===== src/rtl/gray_pkg.sv =====
// Shared Gray-code helpers and defaults for the counter and the downstream Gray_to_Binary decoder.
// Functions work on 32-bit vectors; callers zero-extend narrower values and truncate the result.
package gray_pkg;

  localparam int GRAY_DEFAULT_WIDTH = 4;

  function automatic logic [31:0] bin2gray(input logic [31:0] bin);
    return bin ^ (bin >> 1);
  endfunction

  function automatic logic [31:0] gray2bin(input logic [31:0] gray);
    logic [31:0] bin;
    bin[31] = gray[31];
    for (int i = 30; i >= 0; i--) begin
      bin[i] = bin[i+1] ^ gray[i];
    end
    return bin;
  endfunction

endpackage


===== src/rtl/gray_counter_if.sv =====
// Control and output bundle of gray_counter; master drives controls, slave is the counter.
// No handshake: every control is sampled each clock, outputs are registered.
interface gray_counter_if #(
  parameter int WIDTH = gray_pkg::GRAY_DEFAULT_WIDTH
);
  logic             clr;
  logic             load;
  logic [WIDTH-1:0] load_bin;
  logic             en;
  logic             up;
  logic [WIDTH-1:0] gray_out;
  logic             tc;
  logic             sat;

  modport master (
    output clr, load, load_bin, en, up,
    input  gray_out, tc, sat
  );

  modport slave (
    input  clr, load, load_bin, en, up,
    output gray_out, tc, sat
  );
endinterface


===== src/rtl/bin2gray_enc.sv =====
// Combinational binary-to-Gray encoder (WIDTH up to 32); zero latency, no backpressure.
module bin2gray_enc
  import gray_pkg::*;
#(
  parameter int WIDTH = GRAY_DEFAULT_WIDTH
) (
  input  logic [WIDTH-1:0] bin_i,
  output logic [WIDTH-1:0] gray_o
);

  assign gray_o = WIDTH'(bin2gray(32'(bin_i)));

endmodule


===== src/rtl/gray_counter.sv =====
// Registered Gray up/down counter with clear/load/enable; 1-cycle latency, no backpressure.
// Define GRAY_CNT_SATURATE_EN to hold at the limits instead of wrapping (sat output active).
module gray_counter
  import gray_pkg::*;
#(
  parameter int WIDTH = GRAY_DEFAULT_WIDTH
) (
  input logic          clk,
  input logic          rst_n,
  gray_counter_if.slave bus
);

  localparam logic [WIDTH-1:0] ALL_ONES = {WIDTH{1'b1}};

  logic [WIDTH-1:0] bin_q, bin_d;
  logic [WIDTH-1:0] gray_q, gray_d;
  logic             tc_q, tc_d;
  logic [WIDTH-1:0] step_val;
  logic [WIDTH-1:0] limit;

`ifdef GRAY_CNT_SATURATE_EN
  logic sat_q, sat_d;
`endif

  always_comb begin
    bin_d    = bin_q;
    tc_d     = 1'b0;
    step_val = bus.up ? (bin_q + WIDTH'(1)) : (bin_q - WIDTH'(1));
    limit    = bus.up ? ALL_ONES : '0;
`ifdef GRAY_CNT_SATURATE_EN
    sat_d    = sat_q;
`endif
    if (bus.clr) begin
      bin_d = '0;
`ifdef GRAY_CNT_SATURATE_EN
      sat_d = 1'b0;
`endif
    end else if (bus.load) begin
      bin_d = bus.load_bin;
`ifdef GRAY_CNT_SATURATE_EN
      sat_d = 1'b0;
`endif
    end else if (bus.en) begin
`ifdef GRAY_CNT_SATURATE_EN
      // tc only on the step that arrives at the limit; a step pushing into it just holds
      bin_d = (bin_q == limit) ? bin_q : step_val;
      tc_d  = (bin_d == limit) && (bin_q != limit);
      sat_d = (bin_d == limit);
`else
      bin_d = step_val;
      tc_d  = (bin_q == limit);
`endif
    end
  end

  bin2gray_enc #(.WIDTH(WIDTH)) u_enc (
    .bin_i  (bin_d),
    .gray_o (gray_d)
  );

  always_ff @(posedge clk or negedge rst_n) begin
    if (!rst_n) begin
      bin_q  <= '0;
      gray_q <= '0;
      tc_q   <= 1'b0;
    end else begin
      bin_q  <= bin_d;
      gray_q <= gray_d;
      tc_q   <= tc_d;
    end
  end

`ifdef GRAY_CNT_SATURATE_EN
  always_ff @(posedge clk or negedge rst_n) begin
    if (!rst_n) begin
      sat_q <= 1'b0;
    end else begin
      sat_q <= sat_d;
    end
  end

  assign bus.sat = sat_q;
`else
  assign bus.sat = 1'b0;
`endif

  assign bus.gray_out = gray_q;
  assign bus.tc       = tc_q;

endmodule


===== src/flat_wrapper.sv =====
// flat-port wrapper written by rule: the top's interface ports become plain ports
module gray_counter_flat import gray_pkg::*;
#(
  parameter int WIDTH = GRAY_DEFAULT_WIDTH
)
  (clk, rst_n, bus_clr, bus_load, bus_load_bin, bus_en, bus_up, bus_gray_out, bus_tc, bus_sat);
  gray_counter_if #(.WIDTH(WIDTH)) bus_i ();
  input logic clk;
  input logic rst_n;
  input wire logic [$bits(bus_i.clr)-1:0] bus_clr;
  input wire logic [$bits(bus_i.load)-1:0] bus_load;
  input wire logic [$bits(bus_i.load_bin)-1:0] bus_load_bin;
  input wire logic [$bits(bus_i.en)-1:0] bus_en;
  input wire logic [$bits(bus_i.up)-1:0] bus_up;
  output wire logic [$bits(bus_i.gray_out)-1:0] bus_gray_out;
  output wire logic [$bits(bus_i.tc)-1:0] bus_tc;
  output wire logic [$bits(bus_i.sat)-1:0] bus_sat;
  assign bus_i.clr = bus_clr;
  assign bus_i.load = bus_load;
  assign bus_i.load_bin = bus_load_bin;
  assign bus_i.en = bus_en;
  assign bus_i.up = bus_up;
  assign bus_gray_out = bus_i.gray_out;
  assign bus_tc = bus_i.tc;
  assign bus_sat = bus_i.sat;
  gray_counter #(.WIDTH(WIDTH)) u_core (.clk(clk), .rst_n(rst_n), .bus(bus_i));
endmodule

===== config.mk =====
export PLATFORM = asap7
export DESIGN_NAME = gray_counter_flat
export DESIGN_NICKNAME = d
export VERILOG_FILES = /design/src/rtl/gray_pkg.sv /design/src/rtl/gray_counter_if.sv /design/src/rtl/bin2gray_enc.sv /design/src/rtl/gray_counter.sv /design/src/flat_wrapper.sv
export SDC_FILE = /design/constraint.sdc
export NUM_CORES = 1
export LEC_CHECK = 0
export BUFFER_PORTS_ARGS = -buffer_cell BUFx2_ASAP7_75t_R
export CAP_MARGIN = 10
export CORE_AREA = 1 1 5.1 5.3
export CORNER = WC
export CTS_CLUSTER_SIZE = 28
export DETAILED_ROUTE_END_ITERATION = 12
export DIE_AREA = 0 0 6.1 6.3
export PLACE_DENSITY_LB_ADDON = 0.05
export SLEW_MARGIN = 40
export SYNTH_ARGS = -nofsm -noshare
export SYNTH_HDL_FRONTEND = slang
export SYNTH_HIERARCHICAL = 1
export SYNTH_MINIMUM_KEEP_SIZE = 0
export SYNTH_SLANG_ARGS = --single-unit

===== constraint.sdc =====
# times in ps, capacitances in fF
create_clock -name clk -period 630 [get_ports clk]
set_input_delay 63 -clock clk [delete_from_list [all_inputs] [get_ports clk]]
set_output_delay 63 -clock clk [all_outputs]
set_load 0.5 [all_outputs]

==> results of run 1 <==
[cells in the mapped netlist (all sizes together)]
cell type / instances / share of area (%)
INV: 14 / 8.0
AND3: 1 / 1.1
NOR2: 4 / 4.3
OA211: 2 / 2.9
OR4: 3 / 3.9
AO32: 1 / 1.4
AO211: 1 / 2.9
NAND2: 1 / 1.1
TIEHI: 1 / 0.54
AO221: 2 / 3.8
TIELO: 1 / 0.54
AND4: 4 / 5.5
DFFASRHQN: 9 / 42
AO21: 1 / 1.1
OR3: 2 / 2.1
AND2: 4 / 5.0
XOR2: 5 / 11
BUF: 3 / 3.6
[stage by stage]
stage / cell area [um^2] / worst slack, ps / cells
global route: 10.41 / 261.3 / 112
finish: 10.41 / 273.4 / 112
CTS: 10.41 / 273.7 / 112
floorplan: 8.515 / 289.5 / 67
detailed placement: 10.12 / 272.4 / 108
global placement: 10.12 / 274.2 / 108
[power by group]
part | leakage, nW | internal (W) | switching (W) | total, W
clock | 3.77 | 0.00000499 | 0.00000436 | 0.00000935
combinational | 69.5 | 0.00000427 | 0.00000378 | 0.00000813
sequential | 19.0 | 0.0000113 | 0.00000110 | 0.0000124
total | 92.3 | 0.0000205 | 0.00000925 | 0.0000299
[routing by layer]
| metal | GRT usage [%] | vias to the layer above | share of wire (%) |
|---|---|---|---|
| M1 | - | 221 | - |
| M2 | 8.577 | 316 | 32 |
| M3 | 9.439 | 30 | 51 |
| M4 | 2.179 | 5 | 12 |
| M5 | 3.156 | 0 | 4.4 |
| M6 | 0 | 0 | 0 |
| M7 | 0 | - | 0 |
[sequential cells by signal, indices dropped and copies added, names as in the netlist]
signal,count
u_core/bus.tc,1
u_core/bin_q,4
u_core/bus.gray_out,4
[layout make-up]
cell class                      count  share of cell area, %
Clock buffer                        4                  2.801
Inverter                           14                  6.303
Multi-Input combinational cell     31                  35.71
Sequential cell                     9                  32.77
Tap cell                           30                  8.403
Tie cell                           10                  4.202
Timing Repair Buffer               14                  9.804
[cells by family after synthesis]
logic type | count (synthesis) | synth area share [%]
buffers and inverters | 17 | 11.61
AND/OR/NAND/NOR | 19 | 23.04
other | 2 | 1.071
AO/OA/AOI/OAI | 7 | 11.96
XOR/XNOR | 5 | 10.54
flip-flops | 9 | 41.79
[cells in the final DEF, fill, tap and decap left out]
cell,netlist,final
AND4x1,1,1
AND2x4,1,1
OR4x2,1,1
TIEHIx1,1,9
OR4x1,2,2
AND4x2,3,3
AO211x2,1,1
TIELOx1,1,1
AND3x1,1,1
AO221x2,1,1
OR3x1,2,2
XOR2x2,1,1
AO32x1,1,1
AND2x2,3,3
AO21x1,1,1
AO221x1,1,1
BUFx2,2,18
XOR2x1,4,4
DFFASRHQNx1,9,9
NAND2x1,1,1
NOR2x1,4,4
INVx2,3,3
OA211x2,2,2
INVx1,11,11
[how the worst max path moves through the flow]
stage	start	slack (ps)	end
final	u_core/bin_q[1]	273	u_core/bus.gray_out[1]
after global routing	u_core/bin_q[1]	261	u_core/bus.gray_out[2]
after CTS	u_core/bin_q[1]	274	u_core/bus.gray_out[1]
after detailed placement	u_core/bin_q[1]	272	u_core/bus.gray_out[1]
after global placement	u_core/bin_q[1]	274	u_core/bus.gray_out[2]
after floorplan	u_core/bin_q[0]	289	u_core/bus.gray_out[1]
[critical path, cell delays in order (launching register included)]
cell and delay [ps]:
DFFASRHQNx1 128, INVx2 24, AND4x2 57, OA211x2 40, AO221x2 42, XOR2x1 36
==> flow_summary.json, run 1 <==
{
  "outcome": "finished, final reports clean",
  "wirelength_um": 136,
  "r2r_cells": 5,
  "grt_pass1_wl_um": 226,
  "initial_core_util_pct": 49.78,
  "cts_buffer_depth": 2,
  "max_slew_margin_pct": 69.70,
  "drt-initial-drc-count": 8,
  "ys_seq_elements": 9,
  "hpwl_um": 116.4,
  "layout-drive-gt1-share_pct": 41.46,
  "ir_drop_mv": 0.8478,
  "m2_length_um": 43,
  "cts.sinks": 9,
  "drv_cap": 0,
  "layout_min_cycle_time_ps": 356.6,
  "power-per-cell-area_nw_per_um2": 2870,
  "grt.total_usage_pct": 4.751,
  "core_um2": 16.40,
  "overflow": 0,
  "r2r_start": "u_core/bin_q[1]",
  "final_hold_viol_count": 0,
  "drc_errors": 0,
  "via_count": 572,
  "yosysSeqAreaShare_pct": 41.79,
  "area_growth_pct": 27.50,
  "yosysWarnings": 34,
  "cp.required_ps": 659,
  "fin_util_pct": 63.47,
  "crit_fanout": 7,
  "cts_setup_buffers": 0,
  "htree_levels": 1,
  "r2r_setup_slack_ps": 273,
  "gp_congestion": 0.4930,
  "cts_tree": "done",
  "setup_viol": 0,
  "postSynthAreaPerCell_um2": 0.1384,
  "fin_crit_sh_pct": 56.61,
  "cts.repair.resized": 0,
  "cts_buffers": 3,
  "register_area_um2": 3.412,
  "first_pass_iters": 2,
  "n_antenna_cell": 0,
  "routedWlPerCell_um": 1.214,
  "critPathLaunchType": "flip-flop",
  "path_class": "reg2reg",
  "cts_root_buffer": "BUFx2",
  "worst_ep_arrival_time_ps": 386,
  "vias_per_cell": 5.107,
  "rsz0062_at_grt": "no",
  "skew_ps": 4.296,
  "syn_inst": 59,
  "wl_m4_um": 16,
  "dr_wl_m3_um": 70,
  "hold_buffers": 0,
  "fin_tns_setup_ps": 0,
  "fill_cells": 106,
  "dieArea_um2": 38.43,
  "r2r_end": "u_core/bus.gray_out[1]",
  "path_clk_slew_ps": 27,
  "die_x_um": 6.100,
  "worstMarginPinSlew_ps": 96.97,
  "crit_path_end_kind": "flip-flop",
  "yosysUniqueCellTypes": 25,
  "drtAntennaViolNets": 0,
  "grt_max_degree": 10,
  "multi_input_area_um2": 3.718,
  "p_leak_nw": 92.27,
  "rows": 15,
  "io_pins": 16,
  "final_nets": 93,
  "die_height_um": 6.300,
  "io_buffers": 14,
  "synthesis.area_um2": 8.165,
  "hp-class": "in2async",
  "p_total_w": 0.00002988,
  "grt_pass1_vias": 545,
  "max_freq_mhz": 2804,
  "maxSlewViolCount": 0,
  "insertion_delay_ps": 56,
  "holdWs_ps": 3.283
}
(Power assumes the default switching activity.)
==> run 2, diff against run 1 <==
--- a/config.mk
+++ b/config.mk
@@ -7,11 +7,11 @@
 export LEC_CHECK = 0
 export BUFFER_PORTS_ARGS = -buffer_cell BUFx2_ASAP7_75t_R
 export CAP_MARGIN = 10
-export CORE_AREA = 1 1 5.1 5.3
+export CORE_AREA = 1 1 5.4 5.6
 export CORNER = WC
 export CTS_CLUSTER_SIZE = 28
 export DETAILED_ROUTE_END_ITERATION = 12
-export DIE_AREA = 0 0 6.1 6.3
+export DIE_AREA = 0 0 6.4 6.6
 export PLACE_DENSITY_LB_ADDON = 0.05
 export SLEW_MARGIN = 40
 export SYNTH_ARGS = -nofsm -noshare
==> constraint.sdc (replaced) <==
# times in ps, capacitances in fF
create_clock -name clk -period 300 [get_ports clk]
set_input_delay 30 -clock clk [delete_from_list [all_inputs] [get_ports clk]]
set_output_delay 30 -clock clk [all_outputs]
set_load 0.5 [all_outputs]
==> run 2 against run 1 <==
Against the previous run:
- the run now ends with setup timing unresolved
- setup slack got worse by 330 ps
- via count fell by 1.6%
- hold slack improved by 13 ps
- count of clock-buffer cells in the layout did not move
- final cell count rose by 9.8%
- sequential power rose by 110%
- sequential share of layout area fell by 2.3 points
- die area rose by 9.9%
- register-to-register slack got worse by 330 ps
- combinational power rose by 140%
- wire length fell by 6.6%
- largest cell class unchanged
==> flow_summary.json, run 2 (synthesis gave the netlist of run 1 again) <==
{
  "power-per-cell-area_nw_per_um2": 5778,
  "initial_core_util_pct": 43.21,
  "core_um2": 18.90,
  "grt_pass1_vias": 572,
  "htree_levels": 1,
  "dr_wl_m3_um": 64,
  "insertion_delay_ps": 56,
  "n_antenna_cell": 0,
  "p_total_w": 0.00006462,
  "path_class": "reg2reg",
  "crit_path_end_kind": "flip-flop",
  "slowest_delay_ps": 125,
  "cp_cell_sequence": "INVx2, AND4x2, OA211x2, AO221x2, XOR2x1",
  "drtAntennaViolNets": 0,
  "cts_tree": "done",
  "crit_slowest_cell": "DFFASRHQNx1",
  "routedWlPerCell_um": 1.033,
  "gp_congestion": 0.4648,
  "cts_buffers": 3,
  "setup_viol": 9,
  "outcome": "finished, violations left",
  "cts.sinks": 9,
  "hpwl_um": 111.7,
  "die_height_um": 6.600,
  "max_slew_margin_pct": 70.77,
  "final_common_cell": "BUFx2",
  "layout-drive-gt1-share_pct": 47.25,
  "cts_buffer_depth": 2,
  "placed_area_um2": 10.61,
  "area_growth_pct": 36.96,
  "layout_min_cycle_time_ps": 351.7,
  "fin_crit_sh_pct": 117.2,
  "finalInstanceArea_um2": 11.18,
  "vias_per_cell": 4.577,
  "grt.total_usage_pct": 4.245,
  "io_pins": 16,
  "worst_ep_arrival_time_ps": 377,
  "rows": 16,
  "skew_ps": 3.619,
  "stdcell_count": 123,
  "first_pass_iters": 2,
  "grt_pass1_wl_um": 219,
  "drv_cap": 0,
  "cp.required_ps": 325,
  "drc_errors": 0,
  "drt-initial-drc-count": 4,
  "ir_drop_mv": 2.216,
  "fill_cells": 122,
  "path_clk_slew_ps": 26,
  "die_x_um": 6.400,
  "cts_root_buffer": "BUFx2",
  "final_cell_mix": "23 x BUFx2, 11 x INVx1, 9 x DFFASRHQNx1, 9 x TIEHIx1",
  "critPathLaunchType": "flip-flop",
  "crit_fanout": 5,
  "final_hold_viol_count": 0,
  "violations": "setup timing",
  "crit_family": "flip-flops",
  "setup_ws_ps": -51.67,
  "grt_max_degree": 10,
  "io_buffers": 14,
  "overflow": 0,
  "via_count": 563,
  "dieArea_um2": 42.24,
  "worstPathBufferInverterCount": 1,
  "wl_m4_um": 14,
  "p_leak_nw": 104.8,
  "max_freq_mhz": 2844,
  "maxSlewViolCount": 0,
  "m2_length_um": 41,
  "final_nets": 102,
  "dp_cells": 116,
  "hp-class": "in2async",
  "rsz0062_at_grt": "yes",
  "dp_slack_ps": -58.23,
  "worstMarginPinSlew_ps": 93.54,
  "fin_util_pct": 59.18,
  "wirelength_um": 127
}
-- run 2: cell types whose count changed in the layout (fill, tap and decap cells not counted) --
cell / delta
BUFx3: +4
BUFx2: +5
-- run 2: final cells by class --
class	instances	area [um^2]	share of cell area (%)
multi-input cells	31	3.718	33.25
flip-flops and latches	9	3.412	30.51
repair buffers	23	1.735	15.51
well taps	32	0.9331	8.344
inverters	14	0.6561	5.867
tie cells	10	0.4374	3.911
clock buffers	4	0.2916	2.608
-- run 2: routing by layer --
layer	vias up	part of all wire [%]	global-route usage [%]
M3	33	50	8.951
M2	285	32	7.047
M6	0	0	0
M5	0	4.7	3.033
M7	-	0	0
M4	7	11	1.863
M1	238	-	-
-- run 2: final timing paths --
| path | slack [ps] | depth (start not counted) | to | startpoint |
|---|---|---|---|---|
| max | -52 | 5 | u_core/bus.gray_out[1] | u_core/bin_q[0] |
| min | 17 | 3 | u_core/bin_q[2] | rst_n |
| max reg2reg | -52 | 5 | u_core/bus.gray_out[1] | u_core/bin_q[0] |
| min reg2reg | 163 | 3 | u_core/bus.tc | u_core/bin_q[3] |
| max in group asynchronous | 262 | 3 | u_core/bin_q[0] | rst_n |
| min in group clk | 27 | 2 | u_core/bin_q[2] | bus_load_bin[2] |
-- run 2: report_power, final --
part           leakage (nW)  switching (W)  internal, W
Sequential             19.0     0.00000210    0.0000237
Combinational          82.0     0.00000854    0.0000110
Clock                  3.77     0.00000875    0.0000105
-- run 2: stage by stage --
step	hold slack [ps]	setup TNS (ps)
6_report	16.62	-308.0
5_1_grt	16.18	-396.7
4_1_cts	16.56	-324.5
3_5_place_dp	34.72	-320.1
3_3_place_gp	34.71	-322.1
2_1_floorplan	1.752	-151.9
-- run 2: worst reg2reg max path, stage by stage (launching register included) --
cell and delay (ps):
DFFASRHQNx1 125, INVx2 24, AND4x2 55, OA211x2 40, AO221x2 42, XOR2x1 36
-- run 2: repair_timing --
action | CTS | global route
resized for setup | 3 | 1
hold endpoints to repair | 9 | 0
pin swaps | 4 | 6
setup buffers | 1 | 1
hold buffers | 2 | 0
setup endpoints to repair | 9 | 9
==> run 3, diff against run 2 <==
--- a/config.mk
+++ b/config.mk
@@ -13,6 +13,7 @@
 export DETAILED_ROUTE_END_ITERATION = 12
 export DIE_AREA = 0 0 6.4 6.6
 export PLACE_DENSITY_LB_ADDON = 0.05
+export REMOVE_ABC_BUFFERS = 1
 export SLEW_MARGIN = 40
 export SYNTH_ARGS = -nofsm -noshare
 export SYNTH_HDL_FRONTEND = slang
==> run 3 against run 2 <==
Against the previous run:
- sequential power is 2% lower
- register-to-register slack better by 5 ps
- the flow still finishes with violations (setup timing)
- critical endpoint is now u_core/bus.gray_out[2]
- combinational power is 7% higher
==> flow_summary.json, run 3 (synthesis gave the netlist of run 1 again) <==
{
  "outcome": "finished, violations left",
  "violations": "setup timing",
  "placed_area_um2": 10.61,
  "rsz0062_at_grt": "yes",
  "stdcell_count": 125,
  "dr_wl_m3_um": 67,
  "maxSlewViolCount": 0,
  "grt_pass1_vias": 575,
  "worstMarginPinSlew_ps": 76.62,
  "r2r_cells": 5,
  "drtAntennaViolNets": 0,
  "layout-drive-gt1-share_pct": 48.39,
  "core_um2": 18.90,
  "max_slew_margin_pct": 76.06,
  "path_clk_slew_ps": 26,
  "finalInstanceArea_um2": 11.42,
  "cts_buffers": 3,
  "setup_ws_ps": -46.43,
  "critPathLaunchType": "flip-flop",
  "layout_min_cycle_time_ps": 346.4,
  "via_count": 590,
  "fin_util_pct": 60.42,
  "worst_ep_arrival_time_ps": 372,
  "drt-initial-drc-count": 0,
  "clkPwrFrac_pct": 29.6,
  "cts.sinks": 9,
  "hpwl_um": 117.2,
  "cts_tree": "done",
  "io_buffers": 14,
  "insertion_delay_ps": 56,
  "crit_slowest_cell": "DFFASRHQNx1",
  "ir_drop_mv": 2.090,
  "p_leak_nw": 110.1,
  "vias_per_cell": 4.720,
  "fin_crit_sh_pct": 115.5,
  "setup_viol": 9,
  "drv_cap": 0,
  "crit_path_end_kind": "flip-flop",
  "die_x_um": 6.400,
  "wirelength_um": 136,
  "p_total_w": 0.00006588,
  "die_height_um": 6.600,
  "initial_core_util_pct": 43.21,
  "area_growth_pct": 39.82,
  "n_antenna_cell": 0,
  "crit_fanout": 5,
  "final_cell_mix": "24 x BUFx2, 11 x INVx1, 9 x DFFASRHQNx1, 9 x TIEHIx1",
  "cp.required_ps": 326,
  "final_nets": 104,
  "skew_ps": 3.645,
  "grt.total_usage_pct": 4.433,
  "power_switching_w": 0.00001994,
  "dp_cells": 116,
  "m2_length_um": 47,
  "dp_slack_ps": -58.38,
  "cp_cell_sequence": "INVx2, AND4x2, OA211x2, AO221x2, XOR2x1",
  "wl_m4_um": 12,
  "first_pass_iters": 1,
  "routedWlPerCell_um": 1.088,
  "overflow": 0,
  "switching_share_pct": 30.27,
  "final_common_cell": "BUFx2",
  "grt_max_degree": 10,
  "io_pins": 16,
  "p_seq_share_pct": 38.6,
  "dieArea_um2": 42.24,
  "gp_congestion": 0.4753,
  "hp-class": "in2async",
  "drc_errors": 0,
  "cts_buffer_depth": 2,
  "final_hold_viol_count": 0,
  "p_int_w": 0.00004583,
  "share_comb_of_total_power_pct": 31.8,
  "htree_levels": 1,
  "power-per-cell-area_nw_per_um2": 5771,
  "cts_root_buffer": "BUFx2",
  "path_class": "reg2reg",
  "rows": 16,
  "max_freq_mhz": 2887,
  "slowest_delay_ps": 118,
  "grt_pass1_wl_um": 226
}
==> run 3: power by group through the flow <==
stage          Combinational, W  Clock [W]  Sequential, W
2_1_floorplan         0.0000113          0      0.0000261
5_1_grt               0.0000221  0.0000208      0.0000256
3_5_place_dp          0.0000188          0      0.0000263
4_1_cts               0.0000204  0.0000197      0.0000254
6_report              0.0000209  0.0000195      0.0000254
3_3_place_gp          0.0000186          0      0.0000263
==> run 3: repair_timing <==
action | CTS | global route
setup buffers | 1 | 2
endpoints found under the hold margin | 9 | 0
setup endpoints to repair | 9 | 9
pin swaps | 1 | 2
resized for setup | 2 | 3
hold buffers | 2 | 0
==> run 3: critical path, delay by kind of cell, from the launching register on <==
family | cells | cell delay [ps]
compound gates | 2 | 82
buf+inv | 1 | 23
xor+xnor | 1 | 36
flops | 1 | 117
simple gates | 1 | 57
==> run 3: cell type report <==
| class | instances | area [um^2] |
|---|---|---|
| fillers | 109 | 7.480 |
| inverters | 14 | 0.6707 |
| flip-flops and latches | 9 | 3.412 |
| multi-input cells | 31 | 3.718 |
| clock buffers | 4 | 0.2916 |
| repair buffers | 25 | 1.954 |
| well taps | 32 | 0.9331 |
| tie cells | 10 | 0.4374 |
==> run 3: final timing paths <==
path / from / endpoint / slack, ps
max in group asynchronous: rst_n / u_core/bin_q[3] / 263
min: rst_n / u_core/bin_q[0] / 16
max: u_core/bin_q[1] / u_core/bus.gray_out[2] / -46
max reg2reg: u_core/bin_q[1] / u_core/bus.gray_out[2] / -46
min in group clk: bus_load_bin[1] / u_core/bin_q[1] / 29
min reg2reg: u_core/bin_q[3] / u_core/bus.tc / 162
==> run 3: layer usage <==
layer | track usage (%) | share of wire, %
M2 | 7.282 | 35
M4 | 1.765 | 8.8
M6 | 0 | 0
M5 | 4.079 | 5.9
M7 | 0 | 0
M3 | 8.873 | 49
==> run 3: metrics by stage <==
step	hold slack (ps)	TNS (ps)
floorplan	1.752	-138.0
global placement	34.88	-307.4
detailed placement	34.65	-343.8
CTS	16.55	-250.0
global route	16.80	-364.9
finish	15.91	-296.0
